This run uses the IHP SG13G2 PDK with a modified .lib file. The gates' delay, capacitance and power values were changed, so the results differ from those of the original IHP SG13G2. The other PDK files (.lef, .gds, wire RC) are unchanged.

--- config.mk ---
export PLATFORM = ihp-sg13g2
export DESIGN_NAME = game_ctrl_flat
export DESIGN_NICKNAME = d
export VERILOG_FILES = /design/src/rtl/game_ctrl_if.sv /design/src/rtl/game_ctrl.sv /design/src/flat_wrapper.sv
export SDC_FILE = /design/constraint.sdc
export NUM_CORES = 1
export LEC_CHECK = 0
export ABC_AREA = 1
export BUFFER_PORTS_ARGS = -buffer_cell sg13g2_buf_2
export CAP_MARGIN = 20
export CORE_MARGIN = 20
export CORE_UTILIZATION = 55
export CTS_CLUSTER_SIZE = 5
export DETAILED_ROUTE_END_ITERATION = 6
export LIB_FILES = /design/modified/sg13g2_stdcell_typ_1p20V_25C.lib
export PLACE_DENSITY = 0.81
export RECOVER_POWER = 100
export SLEW_MARGIN = 20
export SYNTH_ARGS = -nofsm -noshare
export SYNTH_HDL_FRONTEND = slang
export SYNTH_SLANG_ARGS = --single-unit
export TNS_END_PERCENT = 1
--- constraint.sdc ---
create_clock -name i_clk -period 2.7 [get_ports i_clk]
set_input_delay 0.81 -clock i_clk [delete_from_list [all_inputs] [get_ports i_clk]]
set_output_delay 0.81 -clock i_clk [all_outputs]
set_load 0.005 [all_outputs]
--- src/rtl/game_ctrl_if.sv ---
// game_ctrl_if: groups the frame/sprite/button inputs and the game status
// outputs of game_ctrl.
//   master : video/sprite side; drives i_* and observes o_*.
//   slave  : game_ctrl; consumes i_* and drives o_*.
// Signals:
//   i_v_sync        vertical sync; 0->1 marks a frame boundary
//   i_pix_valid     current pixel is in the active area
//   i_penguin_hit   penguin sprite covers current pixel
//   i_glacier1_hit  glacier 1 sprite covers current pixel
//   i_glacier2_hit  glacier 2 sprite covers current pixel
//   i_btn_start     raw asynchronous start button
//   o_state         0=IDLE 1=PLAY 2=HIT 3=OVER
//   o_run           sprite motion enable
//   o_penguin_blank penguin suppressed (invulnerability blink)
//   o_lives         remaining lives
//   o_score         frames survived, saturating
//   o_frame_tick    one-cycle pulse per frame boundary
interface game_ctrl_if;
    logic        i_v_sync;
    logic        i_pix_valid;
    logic        i_penguin_hit;
    logic        i_glacier1_hit;
    logic        i_glacier2_hit;
    logic        i_btn_start;
    logic [1:0]  o_state;
    logic        o_run;
    logic        o_penguin_blank;
    logic [1:0]  o_lives;
    logic [13:0] o_score;
    logic        o_frame_tick;

    modport master (
        output i_v_sync, i_pix_valid, i_penguin_hit, i_glacier1_hit,
               i_glacier2_hit, i_btn_start,
        input  o_state, o_run, o_penguin_blank, o_lives, o_score, o_frame_tick
    );

    modport slave (
        input  i_v_sync, i_pix_valid, i_penguin_hit, i_glacier1_hit,
               i_glacier2_hit, i_btn_start,
        output o_state, o_run, o_penguin_blank, o_lives, o_score, o_frame_tick
    );
endinterface

--- src/rtl/game_ctrl.sv ---
// game_ctrl: frame-level game controller for the penguin/glacier display.
// Debounces the start button, detects frame boundaries from v_sync, latches
// penguin/glacier collisions within a frame and runs the game FSM
// (IDLE, PLAY, HIT/invulnerable, OVER). All outputs are registered.
// Ports:
//   i_clk  pixel clock
//   i_rst  synchronous active-high reset
//   bus    game_ctrl_if.slave (sprite/frame/button inputs, status outputs)
module game_ctrl #(
    parameter int DEBOUNCE_CYCLES = 250000,
    parameter int INVULN_FRAMES   = 90,
    parameter int START_LIVES     = 3,
    parameter int SCORE_MAX       = 9999
) (
    input  logic        i_clk,
    input  logic        i_rst,
    game_ctrl_if.slave  bus
);

    typedef enum logic [1:0] {
        S_IDLE = 2'd0,
        S_PLAY = 2'd1,
        S_HIT  = 2'd2,
        S_OVER = 2'd3
    } state_t;

    localparam int CNT_W = $clog2(DEBOUNCE_CYCLES);

    // button path
    logic             btn_meta, btn_sync, btn_deb, btn_deb_d, press;
    logic [CNT_W-1:0] deb_cnt;

    // frame / collision
    logic v_sync_d, frame_tick, coll_latch;

    // game state
    state_t      state, state_n;
    logic [1:0]  lives, lives_n;
    logic [13:0] score, score_n;
    logic [7:0]  inv, inv_n;
    logic        run, blank;

    function automatic logic [13:0] sat_inc(input logic [13:0] s);
        if (s >= 14'(SCORE_MAX))
            return 14'(SCORE_MAX);
        else
            return s + 14'd1;
    endfunction

    always_ff @(posedge i_clk) begin
        if (i_rst) begin
            btn_meta  <= 1'b0;
            btn_sync  <= 1'b0;
            btn_deb   <= 1'b0;
            btn_deb_d <= 1'b0;
            press     <= 1'b0;
            deb_cnt   <= '0;
        end else begin
            btn_meta  <= bus.i_btn_start;
            btn_sync  <= btn_meta;
            // Counter measures how long the synchronized level has disagreed
            // with the accepted level; it is accepted on the last count.
            if (btn_sync == btn_deb) begin
                deb_cnt <= '0;
            end else if (deb_cnt == CNT_W'(DEBOUNCE_CYCLES - 1)) begin
                btn_deb <= btn_sync;
                deb_cnt <= '0;
            end else begin
                deb_cnt <= deb_cnt + 1'b1;
            end
            btn_deb_d <= btn_deb;
            press     <= btn_deb & ~btn_deb_d;
        end
    end

    always_ff @(posedge i_clk) begin
        if (i_rst) begin
            v_sync_d   <= 1'b0;
            frame_tick <= 1'b0;
            coll_latch <= 1'b0;
        end else begin
            v_sync_d   <= bus.i_v_sync;
            frame_tick <= bus.i_v_sync & ~v_sync_d;
            // Clearing on the tick takes priority, so a hit on that exact
            // cycle belongs to neither frame.
            if (frame_tick)
                coll_latch <= 1'b0;
            else if (bus.i_pix_valid & bus.i_penguin_hit &
                     (bus.i_glacier1_hit | bus.i_glacier2_hit) & ~blank)
                coll_latch <= 1'b1;
        end
    end

    always_comb begin
        state_n = state;
        lives_n = lives;
        score_n = score;
        inv_n   = inv;
        case (state)
            S_IDLE: begin
                lives_n = 2'(START_LIVES);
                score_n = '0;
                inv_n   = '0;
                if (press)
                    state_n = S_PLAY;
            end
            S_PLAY: begin
                if (frame_tick) begin
                    if (coll_latch) begin
                        if (lives == 2'd1) begin
                            lives_n = 2'd0;
                            state_n = S_OVER;
                        end else begin
                            lives_n = lives - 2'd1;
                            inv_n   = 8'(INVULN_FRAMES);
                            state_n = S_HIT;
                        end
                    end else begin
                        score_n = sat_inc(score);
                    end
                end
            end
            S_HIT: begin
                if (frame_tick) begin
                    score_n = sat_inc(score);
                    inv_n   = inv - 8'd1;
                    if (inv == 8'd1)
                        state_n = S_PLAY;
                end
            end
            S_OVER: begin
                if (press) begin
                    lives_n = 2'(START_LIVES);
                    score_n = '0;
                    state_n = S_IDLE;
                end
            end
            default: state_n = S_IDLE;
        endcase
    end

    // run/blank are registered from next-state values so they line up with state
    always_ff @(posedge i_clk) begin
        if (i_rst) begin
            state <= S_IDLE;
            lives <= 2'(START_LIVES);
            score <= '0;
            inv   <= '0;
            run   <= 1'b0;
            blank <= 1'b0;
        end else begin
            state <= state_n;
            lives <= lives_n;
            score <= score_n;
            inv   <= inv_n;
            run   <= (state_n == S_PLAY) || (state_n == S_HIT);
            blank <= (state_n == S_HIT) && inv_n[3];
        end
    end

    assign bus.o_state         = state;
    assign bus.o_run           = run;
    assign bus.o_penguin_blank = blank;
    assign bus.o_lives         = lives;
    assign bus.o_score         = score;
    assign bus.o_frame_tick    = frame_tick;

endmodule

--- src/flat_wrapper.sv ---
// flat-port wrapper written by rule: the top's interface ports become plain ports
module game_ctrl_flat 
#(
    parameter int DEBOUNCE_CYCLES = 250000,
    parameter int INVULN_FRAMES   = 90,
    parameter int START_LIVES     = 3,
    parameter int SCORE_MAX       = 9999
)
  (i_clk, i_rst, bus_i_v_sync, bus_i_pix_valid, bus_i_penguin_hit, bus_i_glacier1_hit, bus_i_glacier2_hit, bus_i_btn_start, bus_o_state, bus_o_run, bus_o_penguin_blank, bus_o_lives, bus_o_score, bus_o_frame_tick);
  game_ctrl_if bus_i ();
  input  logic i_clk;
  input  logic i_rst;
  input wire logic [$bits(bus_i.i_v_sync)-1:0] bus_i_v_sync;
  input wire logic [$bits(bus_i.i_pix_valid)-1:0] bus_i_pix_valid;
  input wire logic [$bits(bus_i.i_penguin_hit)-1:0] bus_i_penguin_hit;
  input wire logic [$bits(bus_i.i_glacier1_hit)-1:0] bus_i_glacier1_hit;
  input wire logic [$bits(bus_i.i_glacier2_hit)-1:0] bus_i_glacier2_hit;
  input wire logic [$bits(bus_i.i_btn_start)-1:0] bus_i_btn_start;
  output wire logic [$bits(bus_i.o_state)-1:0] bus_o_state;
  output wire logic [$bits(bus_i.o_run)-1:0] bus_o_run;
  output wire logic [$bits(bus_i.o_penguin_blank)-1:0] bus_o_penguin_blank;
  output wire logic [$bits(bus_i.o_lives)-1:0] bus_o_lives;
  output wire logic [$bits(bus_i.o_score)-1:0] bus_o_score;
  output wire logic [$bits(bus_i.o_frame_tick)-1:0] bus_o_frame_tick;
  assign bus_i.i_v_sync = bus_i_v_sync;
  assign bus_i.i_pix_valid = bus_i_pix_valid;
  assign bus_i.i_penguin_hit = bus_i_penguin_hit;
  assign bus_i.i_glacier1_hit = bus_i_glacier1_hit;
  assign bus_i.i_glacier2_hit = bus_i_glacier2_hit;
  assign bus_i.i_btn_start = bus_i_btn_start;
  assign bus_o_state = bus_i.o_state;
  assign bus_o_run = bus_i.o_run;
  assign bus_o_penguin_blank = bus_i.o_penguin_blank;
  assign bus_o_lives = bus_i.o_lives;
  assign bus_o_score = bus_i.o_score;
  assign bus_o_frame_tick = bus_i.o_frame_tick;
  game_ctrl #(.DEBOUNCE_CYCLES(DEBOUNCE_CYCLES), .INVULN_FRAMES(INVULN_FRAMES), .START_LIVES(START_LIVES), .SCORE_MAX(SCORE_MAX)) u_core (.i_clk(i_clk), .i_rst(i_rst), .bus(bus_i));
endmodule
--- ihp-sg13g2_excerpts/config.mk ---
# Excerpt of ihp-sg13g2/config.mk
# The design's config.mk overrides what is set with ?=.
export DONT_USE_CELLS += \
sg13g2_lgcp_1 \
sg13g2_sighold \
sg13g2_slgcp_1 \
sg13g2_dfrbp_2
export IO_PLACER_V ?= Metal2
export IO_PLACER_H ?= Metal3
export MIN_ROUTING_LAYER    ?= Metal2
export MAX_ROUTING_LAYER    ?= Metal5
--- ihp-sg13g2_excerpts/tech.lef ---
# Excerpt of ihp-sg13g2/lef/sg13g2_tech.lef
LAYER Metal2
  TYPE ROUTING ;
  DIRECTION VERTICAL ;
  PITCH 0.48 ;
  WIDTH 0.20 ;
END Metal2
LAYER Metal3
  TYPE ROUTING ;
  DIRECTION HORIZONTAL ;
  PITCH 0.42 ;
  WIDTH 0.20 ;
END Metal3
LAYER Metal4
  TYPE ROUTING ;
  DIRECTION VERTICAL ;
  PITCH 0.48 ;
  WIDTH 0.20 ;
END Metal4
LAYER Metal5
  TYPE ROUTING ;
  DIRECTION HORIZONTAL ;
  PITCH 0.42 ;
  WIDTH 0.20 ;
END Metal5
# Excerpt of ihp-sg13g2/lef/sg13g2_stdcell.lef
SITE CoreSite
  CLASS CORE ;
  SIZE 0.48 BY 3.78 ;
END CoreSite
--- ihp-sg13g2_excerpts/setRC.tcl ---
# Excerpt of ihp-sg13g2/setRC.tcl
# kohm/um and pF/um, for estimates until the routed wires are extracted.
set_layer_rc -layer Metal2 -resistance 2.53519E-03 -capacitance 1.69121E-04
set_layer_rc -layer Metal3 -resistance 1.54329E-03 -capacitance 1.82832E-04
set_layer_rc -layer Metal4 -resistance 6.31424E-04 -capacitance 1.66454E-04
set_layer_rc -layer Metal5 -resistance 6.84051E-04 -capacitance 8.57431E-05
set_wire_rc -signal -resistance 2.07259E-03 -capacitance 1.73072E-04
set_wire_rc -clock -resistance 2.48603E-03 -capacitance 1.44812E-04
--- ihp-sg13g2_excerpts/modified/cells.lib ---
/* Modified .lib (not the original IHP SG13G2 values) */
/* Excerpt of the modified library that the flow read. Cells: for some kinds of gate, the type with
   the most total area after synthesis. It also covers part of the worst setup path after layout.
   Some of that path's arcs have their delay table, with only the index points near the path's slews
   and loads. Further tables are examples, with their first few index points only. Everything else
   is left out. */
/* /design/modified/sg13g2_stdcell_typ_1p20V_25C.lib (modified) */
library (sg13g2_stdcell_typ_1p20V_25C) {
  delay_model : table_lookup;
  capacitive_load_unit (1,pf);
  leakage_power_unit : "1pW";
  time_unit : "1ns";
  voltage_unit : "1V";
  nom_voltage : 1.2;
  power_lut_template (POWER_7x7ds1) {
    variable_1 : input_transition_time;
    variable_2 : total_output_net_capacitance;
  }
  lu_table_template (TIMING_DELAY_7x7ds1) {
    variable_1 : input_net_transition;
    variable_2 : total_output_net_capacitance;
  }
  power_lut_template (passive_POWER_7x1ds1) {
    variable_1 : input_transition_time;
  }
  cell (sg13g2_a21o_1) {
    area : 12.7008;
    cell_leakage_power : 96.5606;
    pin (X) {
      direction : "output";
      function : "((A1*A2)+B1)";
      timing () {
        related_pin : "A1";
        timing_sense : positive_unate;
        timing_type : combinational;
        cell_rise (TIMING_DELAY_7x7ds1) {
          index_1 ("0.0186, 0.0966, 0.174");
          index_2 ("0.001, 0.0234");
          values ( \
            "0.110653, 0.2075", \
            "0.159801, 0.256819", \
            "0.194632, 0.293188" \
          );
        }
      }
    }
    pin (A1) {
      direction : "input";
      capacitance : 0.002473;
    }
    pin (A2) {
      direction : "input";
      capacitance : 0.00255468;
    }
    pin (B1) {
      direction : "input";
      capacitance : 0.00239478;
    }
  }
  cell (sg13g2_and3_1) {
    area : 12.7008;
    cell_leakage_power : 95.3303;
    pin (X) {
      direction : "output";
      function : "(A*B*C)";
      timing () {
        related_pin : "A";
        timing_sense : positive_unate;
        timing_type : combinational;
        cell_rise (TIMING_DELAY_7x7ds1) {
          index_1 ("0.0186, 0.0966, 0.174");
          index_2 ("0.001, 0.0234, 0.039");
          values ( \
            "0.1807, 0.332671, 0.421037", \
            "0.244617, 0.397614, 0.486559", \
            "0.291146, 0.447229, 0.536218" \
          );
        }
      }
    }
    pin (A) {
      direction : "input";
      capacitance : 0.00205393;
    }
    pin (B) {
      direction : "input";
      capacitance : 0.00203667;
    }
    pin (C) {
      direction : "input";
      capacitance : 0.00204321;
    }
  }
  cell (sg13g2_buf_1) {
    area : 7.2576;
    cell_leakage_power : 62.8807;
    pin (X) {
      direction : "output";
      function : "A";
      timing () {
        related_pin : "A";
        timing_sense : positive_unate;
        timing_type : combinational;
        cell_rise (TIMING_DELAY_7x7ds1) {
          index_1 ("0.0186, 0.0966");
          index_2 ("0.001, 0.0234");
          values ( \
            "0.0631201, 0.14645", \
            "0.105377, 0.18952" \
          );
        }
      }
    }
    pin (A) {
      direction : "input";
      capacitance : 0.00153911;
    }
  }
  cell (sg13g2_dfrbpq_1) {
    area : 48.9888;
    cell_leakage_power : 296.099;
    pin (Q) {
      direction : "output";
      function : "IQ";
      timing () {
        related_pin : "CLK";
        timing_sense : non_unate;
        timing_type : rising_edge;
        cell_rise (TIMING_DELAY_7x7ds1) {
          index_1 ("0.0186, 0.0966");
          index_2 ("0.001, 0.0234, 0.039");
          values ( \
            "0.179759, 0.254789, 0.304603", \
            "0.222965, 0.298657, 0.348604" \
          );
        }
      }
    }
    pin (CLK) {
      direction : "input";
      capacitance : 0.00193878;
      internal_power () {
        rise_power (passive_POWER_7x1ds1) {
          index_1 ("0.0186, 0.0966, 0.174");
          values ( \
            "0.0082851, 0.00799537, 0.00801517" \
          );
        }
      }
    }
    pin (D) {
      direction : "input";
      capacitance : 0.000993734;
    }
    pin (RESET_B) {
      direction : "input";
      capacitance : 0.00356066;
    }
    ff (IQ,IQN) {
      clear : "RESET_B'";
      clocked_on : "CLK";
      next_state : "D";
    }
  }
  cell (sg13g2_inv_1) {
    area : 5.4432;
    cell_leakage_power : 34.0217;
    pin (Y) {
      direction : "output";
      function : "!(A)";
      timing () {
        related_pin : "A";
        timing_sense : negative_unate;
        timing_type : combinational;
        cell_rise (TIMING_DELAY_7x7ds1) {
          index_1 ("0.0186, 0.0966");
          index_2 ("0.001, 0.0234, 0.039");
          values ( \
            "0.0252946, 0.104423, 0.157609", \
            "0.0489951, 0.156676, 0.211981" \
          );
        }
      }
      internal_power () {
        related_pin : "A";
        rise_power (POWER_7x7ds1) {
          index_1 ("0.0186, 0.0966, 0.174");
          index_2 ("0.001, 0.0234, 0.039");
          values ( \
            "0.00103249, 0.00132772, 0.00132366", \
            "0.00103219, 0.00116338, 0.00121551", \
            "0.00115695, 0.0011255, 0.00115699" \
          );
        }
      }
    }
    pin (A) {
      direction : "input";
      capacitance : 0.00212191;
    }
  }
  cell (sg13g2_nand2_1) {
    area : 7.2576;
    cell_leakage_power : 51.9972;
    pin (Y) {
      direction : "output";
      function : "!(A*B)";
      timing () {
        related_pin : "A";
        timing_sense : negative_unate;
        timing_type : combinational;
        cell_fall (TIMING_DELAY_7x7ds1) {
          index_1 ("0.0186, 0.0966, 0.174");
          index_2 ("0.001, 0.0234");
          values ( \
            "0.0358777, 0.147729", \
            "0.0629881, 0.197063", \
            "0.0782695, 0.239426" \
          );
        }
      }
      internal_power () {
        related_pin : "B";
        rise_power (POWER_7x7ds1) {
          index_1 ("0.0186, 0.0966");
          index_2 ("0.001, 0.0234, 0.039");
          values ( \
            "0.00187979, 0.00202197, 0.00199818", \
            "0.00173278, 0.00189078, 0.00189579" \
          );
        }
      }
    }
    pin (A) {
      direction : "input";
      capacitance : 0.00225103;
    }
    pin (B) {
      direction : "input";
      capacitance : 0.00232293;
    }
  }
  cell (sg13g2_nor2_1) {
    area : 7.2576;
    cell_leakage_power : 49.7541;
    pin (Y) {
      direction : "output";
      function : "!(A+B)";
      timing () {
        related_pin : "B";
        timing_sense : negative_unate;
        timing_type : combinational;
        cell_rise (TIMING_DELAY_7x7ds1) {
          index_1 ("0.0186, 0.0966, 0.174");
          index_2 ("0.001, 0.0234, 0.039");
          values ( \
            "0.0506845, 0.240074, 0.368907", \
            "0.0833952, 0.290559, 0.419535", \
            "0.101064, 0.338122, 0.468938" \
          );
        }
      }
    }
    pin (A) {
      direction : "input";
      capacitance : 0.00264539;
    }
    pin (B) {
      direction : "input";
      capacitance : 0.00253958;
    }
  }
  cell (sg13g2_o21ai_1) {
    area : 9.072;
    cell_leakage_power : 79.7832;
    pin (Y) {
      direction : "output";
      function : "!((A1+A2)*B1)";
      timing () {
        related_pin : "A1";
        timing_sense : negative_unate;
        timing_type : combinational;
        cell_rise (TIMING_DELAY_7x7ds1) {
          index_1 ("0.0186, 0.0966");
          index_2 ("0.001, 0.0234, 0.039");
          values ( \
            "0.0761993, 0.254935, 0.377322", \
            "0.108697, 0.291876, 0.414586" \
          );
        }
      }
    }
    pin (A1) {
      direction : "input";
      capacitance : 0.00236009;
    }
    pin (A2) {
      direction : "input";
      capacitance : 0.00233842;
    }
    pin (B1) {
      direction : "input";
      capacitance : 0.00224674;
    }
  }
  cell (sg13g2_or2_1) {
    area : 9.072;
    cell_leakage_power : 60.8944;
    pin (X) {
      direction : "output";
      function : "(A+B)";
      timing () {
        related_pin : "A";
        timing_sense : positive_unate;
        timing_type : combinational;
        cell_rise (TIMING_DELAY_7x7ds1) {
          index_1 ("0.0186, 0.0966, 0.174");
          index_2 ("0.001, 0.0234, 0.039");
          values ( \
            "0.077786, 0.168831, 0.228768", \
            "0.129072, 0.220839, 0.280849", \
            "0.162146, 0.255112, 0.315066" \
          );
        }
      }
    }
    pin (A) {
      direction : "input";
      capacitance : 0.00170344;
    }
    pin (B) {
      direction : "input";
      capacitance : 0.00158501;
    }
  }
  cell (sg13g2_tiehi) {
    area : 7.2576;
    cell_leakage_power : 45.2916;
    pin (L_HI) {
      direction : "output";
      function : "1";
    }
  }
  cell (sg13g2_xnor2_1) {
    area : 14.5152;
    cell_leakage_power : 177.238;
    pin (Y) {
      direction : "output";
      function : "!(A^B)";
      timing () {
        related_pin : "A";
        timing_sense : non_unate;
        timing_type : combinational;
        cell_rise (TIMING_DELAY_7x7ds1) {
          index_1 ("0.0186, 0.0966, 0.174");
          index_2 ("0.001, 0.0234");
          values ( \
            "0.0609236, 0.208785", \
            "0.0917703, 0.244813", \
            "0.110933, 0.275931" \
          );
        }
      }
    }
    pin (A) {
      direction : "input";
      capacitance : 0.00477852;
    }
    pin (B) {
      direction : "input";
      capacitance : 0.00432506;
    }
  }
}
Results with the modified .lib:
## Cells and area after synthesis, for the excerpt's cell types

Instances and area:

| cell type | count | area of all instances (um2) |
|---|---|---|
| dfrbpq_1 | 54 | 2645.4 |
| inv_1 | 89 | 484.4 |
| nand2_1 | 62 | 450.0 |
| o21ai_1 | 36 | 326.6 |
| nor2_1 | 27 | 196.0 |
| a21o_1 | 14 | 177.8 |
| and3_1 | 4 | 50.8 |
| xnor2_1 | 2 | 29.0 |
| buf_1 | 3 | 21.8 |
| or2_1 | 2 | 18.1 |
| tiehi | 1 | 7.3 |
| other types (15) | 80 | 782.0 |
| all cells | 374 | 5189.1 |

## Worst setup path after layout, arc by arc

Extracted parasitics: loads include the wires, and delays are computed at the effective capacitance, not at the whole load.

- Path type: register to register
- Clock arrival at the launching flip-flop: 0.2830 ns

Arcs:

| cell type | pins | edges | input wire delay (ns) | input transition (ns) | fanout | output load (pF) | cell delay (ns) |
|---|---|---|---|---|---|---|---|
| dfrbpq_1 | CLK -> Q | rise -> rise | 0.0000 | 0.0530 | 5 | 0.0161 | 0.2494 |
| nand2_1 | A -> Y | rise -> fall | 0.0002 | 0.0844 | 3 | 0.0094 | 0.1078 |
| nor2_1 | B -> Y | fall -> rise | 0.0001 | 0.0866 | 3 | 0.0098 | 0.1598 |
| nand2_1 | A -> Y | rise -> fall | 0.0000 | 0.1541 | 3 | 0.0124 | 0.1526 |
| nor2_1 | B -> Y | fall -> rise | 0.0001 | 0.1213 | 2 | 0.0063 | 0.1404 |
| nand3_1 | A -> Y | rise -> fall | 0.0000 | 0.1246 | 2 | 0.0069 | 0.1383 |
| nor2_1 | B -> Y | fall -> rise | 0.0001 | 0.1112 | 3 | 0.0098 | 0.1700 |
| nand2_1 | A -> Y | rise -> fall | 0.0001 | 0.1542 | 2 | 0.0075 | 0.1189 |
| inv_1 | A -> Y | fall -> rise | 0.0000 | 0.0885 | 2 | 0.0062 | 0.0708 |
| nand2_1 | A -> Y | rise -> fall | 0.0000 | 0.0553 | 2 | 0.0071 | 0.0820 |
| inv_1 | A -> Y | fall -> rise | 0.0000 | 0.0669 | 2 | 0.0080 | 0.0700 |
| nand4_1 | A -> Y | rise -> fall | 0.0000 | 0.0583 | 3 | 0.0107 | 0.1782 |
| nand2b_1 | A_N -> Y | fall -> fall | 0.0001 | 0.1798 | 2 | 0.0099 | 0.1836 |
| nand2b_1 | B -> Y | fall -> rise | 0.0001 | 0.0853 | 1 | 0.0036 | 0.0686 |
| nand3_1 | A -> Y | rise -> fall | 0.0000 | 0.0498 | 1 | 0.0025 | 0.0759 |
| inv_1 | A -> Y | fall -> rise | 0.0000 | 0.0744 | 1 | 0.0032 | 0.0522 |

- Arrival: 2.3024 ns
- Data required time: 2.8572 ns
- Setup slack: 0.5548 ns

Results with the modified .lib:
==> metrics.md <==
| Metric | Value |
|---|---|
| Status | `finished clean` |
| Routed length per instance | `18.0 um` |
| Pins Over Slew Limit | `0` |
| Setup TNS | `0 ps` |
| Worst Setup Path Type | `flop to flop` |
| Max Clk Rate | `0.466 GHz` |
| Clk sink count | `54` |
| Well Taps | `0` |
| Pleak | `141 nW` |
| Most common cell after layout, fill and taps aside | `inv_1` |
| Post-Syn Instances | `374` |
| Worst-path maximum fanout | `5` |
| Metal4 WL | `256 um` |
| WL final | `8440 um` |
| Worst hold path depth | `1` |
| Slew headroom | `84.2%` |
| Core area | `8800 sq um` |
| Die W | `137 um` |
| R2R cell count | `15` |
| Row cnt | `24` |
| Starting utilization of the core area | `59.0%` |
| GR Overflow Total | `0` |
| IO Port Bufs | `28` |
| Most frequent cells in the layout | `inv_1 (92), nand2_1 (64), dfrbpq_1 (54), tiehi (54), o21ai_1 (36)` |
| Total power | `1.09 mW` |
| Flops & latches, synth | `54` |
| Tmin final | `2150 ps` |
| Finished layout cell area | `5930 sq um` |
| Slowest CP cell | `dfrbpq_1` |
| Clk Tree Root Cell | `buf_4` |
| Final cell count without fillers | `469` |
| Crit path DAT | `2300 ps` |
| Peak supply drop | `0.00161 V` |
| Worst path required time | `2860 ps` |
| Comb power frac | `2.0%` |
| Drt first pass iters | `4` |
| Internal power | `0.935 mW` |
| Vias in the first global route | `2376` |
| PnR worst setup slack | `555 ps` |
| Min-delay worst type | `flop to flop` |
| GPL Wtd Cong | `0.506` |
| Top_reg_cell synth | `dfrbpq_1` |
| Setup Buffers After CTS | `0` |
| Cell mode on critical path | `nand2_1` |
| Placed Cells | `458` |
| Total CTS buffers | `9` |
| # IOs | `29` |
| DRT iter0 DRCs | `122` |
| Drt drc | `0` |
| Antenna Nets Post-Route | `0` |
| Clock share of power | `23.9%` |
| Share of cells above drive strength 1 | `3.62%` |
| Final period util | `79.5%` |
| Finished Core Util | `67.4%` |
| Net Sw Frac | `14.2%` |
| Power Density | `184 nW/um^2` |
| CTS tree | `built` |
| Wire length on Metal2 | `4700 um` |
| Largest net degree at the start of global routing | `9` |
| Count of different cell masters after synthesis | `26` |
| DIE AREA | `18800 sq um` |
| Chip height | `137 um` |
| Switching pwr | `0.155 mW` |
| H-tree levels | `3` |
| Place WS | `637 ps` |
| Via density | `5.26` |
| RSZ-0062 raised after global routing | `no` |
| Final #Nets | `477` |
| Skew-Pair Late Insertion Delay | `290 ps` |
| Register area | `2650 sq um` |
| Fillers | `466` |
| Maximum clock path buffer count | `2` |
| Initial antenna violation count | `0` |
| Sequential power share | `74.1%` |
| Fin. Hold Viols | `0` |
| Routed vias | `2466` |
| Startpoint Class | `flop` |
| Placed Area | `5850 sq um` |
| First-pass GRT wire length | `13900 um` |
| WHS | `290 ps` |
| Syn Std Cell Area | `5190 sq um` |
| Crit path largest cell delay | `250 ps` |
| Clock Skews | `7.62 ps` |
| Resized cells post-CTS | `0` |
| Global Route Usage Sum | `6.36%` |
| Sequential area share after synthesis | `51.0%` |
| Post-CTS Hold Fix Bufs | `0` |
| Area growth, synth to finish | `14.3%` |
| Avg Cell Area, Syn | `13.9 sq um` |
| CP Cell Sequence | `nand2_1 > nor2_1 > nand2_1 > nor2_1 > nand3_1 > nor2_1 > nand2_1 > inv_1 > nand2_1 > inv_1 > nand4_1 > nand2b_1 > nand2b_1 > nand3_1 > inv_1` |
| Max-Cap Viols | `0` |
| Clock-pin slew on the worst setup and hold paths | `60 ps` |
| Multi-input gate area | `2000 sq um` |
| DP HPWL | `6710 um` |
| Metal3 wire length | `3480 um` |
| Max-fanout violation count | `0` |
| Setup crit end kind | `flop` |
| N_diodes | `0` |
| Slew @ Worst Pin | `396 ps` |
| Yosys Warn Count | `1` |
| Final setup violation count | `0` |
per-layer routing:
layer	vias up	global-route usage, %	share of wire (%)
Metal3	45	9.23	41
Metal5	-	0	0
Metal4	0	0.0489	3.0
Metal1	1348	-	-
Metal2	1073	17.2	56
power by group through the flow:
stage	sequential (mW)	combinational (mW)	clock [mW]
2_1_floorplan	0.820	0.0130	0
3_3_place_gp	0.821	0.0200	0
3_5_place_dp	0.821	0.0206	0
4_1_cts	0.807	0.0207	0.274
5_1_grt	0.805	0.0260	0.301
6_report	0.807	0.0216	0.261
Yosys cell counts, types with 2 or more instances:
cell / number / share of area [%]
nor3_1: 12 / 2.1
nand2_2: 2 / 0.42
nand2_1: 62 / 8.7
or2_1: 2 / 0.35
a21o_1: 14 / 3.4
nor2b_1: 10 / 1.7
dfrbpq_1: 54 / 51
a21oi_1: 8 / 1.4
inv_1: 89 / 9.3
nand2b_1: 7 / 1.2
and3_1: 4 / 0.98
buf_1: 3 / 0.42
nand3b_1: 3 / 0.73
xnor2_1: 2 / 0.56
o21ai_1: 36 / 6.3
nor2_2: 2 / 0.42
nor2_1: 27 / 3.8
nor2b_2: 2 / 0.49
nand3_1: 17 / 3.0
nand4_1: 12 / 2.5
final cells by class:
| type | instances | area share [%] |
|---|---|---|
| timing repair buffer | 35 | 4.47 |
| clock inverter | 2 | 0.184 |
| inverter | 90 | 8.26 |
| clock buffer | 9 | 2.20 |
| multi-input combinational | 225 | 33.7 |
| tie | 54 | 6.61 |
| sequential | 54 | 44.6 |
critical path, delay by kind of cell, from the launching register on:
| family | cells | cell delay [ps] |
|---|---|---|
| simple gates | 12 | 1580 |
| flops | 1 | 250 |
| buf+inv | 3 | 190 |
path summary, 6_finish.rpt:
check | from | end | slack [ps]
worst min register to register | u_core.btn_deb_d | u_core.press | 290
worst max register to register | u_core.bus.o_score[0] | u_core.bus.o_score[13] | 550
worst min-delay path | u_core.btn_deb_d | u_core.press | 290
worst max-delay path | u_core.bus.o_score[0] | u_core.bus.o_score[13] | 550
cell families after synthesis:
group | count (synthesis) | synth area share (%)
XOR/XNOR | 2 | 0.559
AND/OR/NAND/NOR | 164 | 26.9
buffers and inverters | 94 | 10.1
flip-flops | 54 | 51.0
AO/OA/AOI/OAI | 59 | 11.3
other | 1 | 0.140
flip-flops by register name (all words and copies together) (netlist names), 2 cells and up:
| register | count |
|---|---|
| u_core.bus.o_score | 14 |
| u_core.bus.o_state | 2 |
| u_core.bus.o_lives | 2 |
| u_core.deb_cnt | 18 |
| u_core.inv | 8 |
Note: power is estimated with default switching activity, not from simulation.
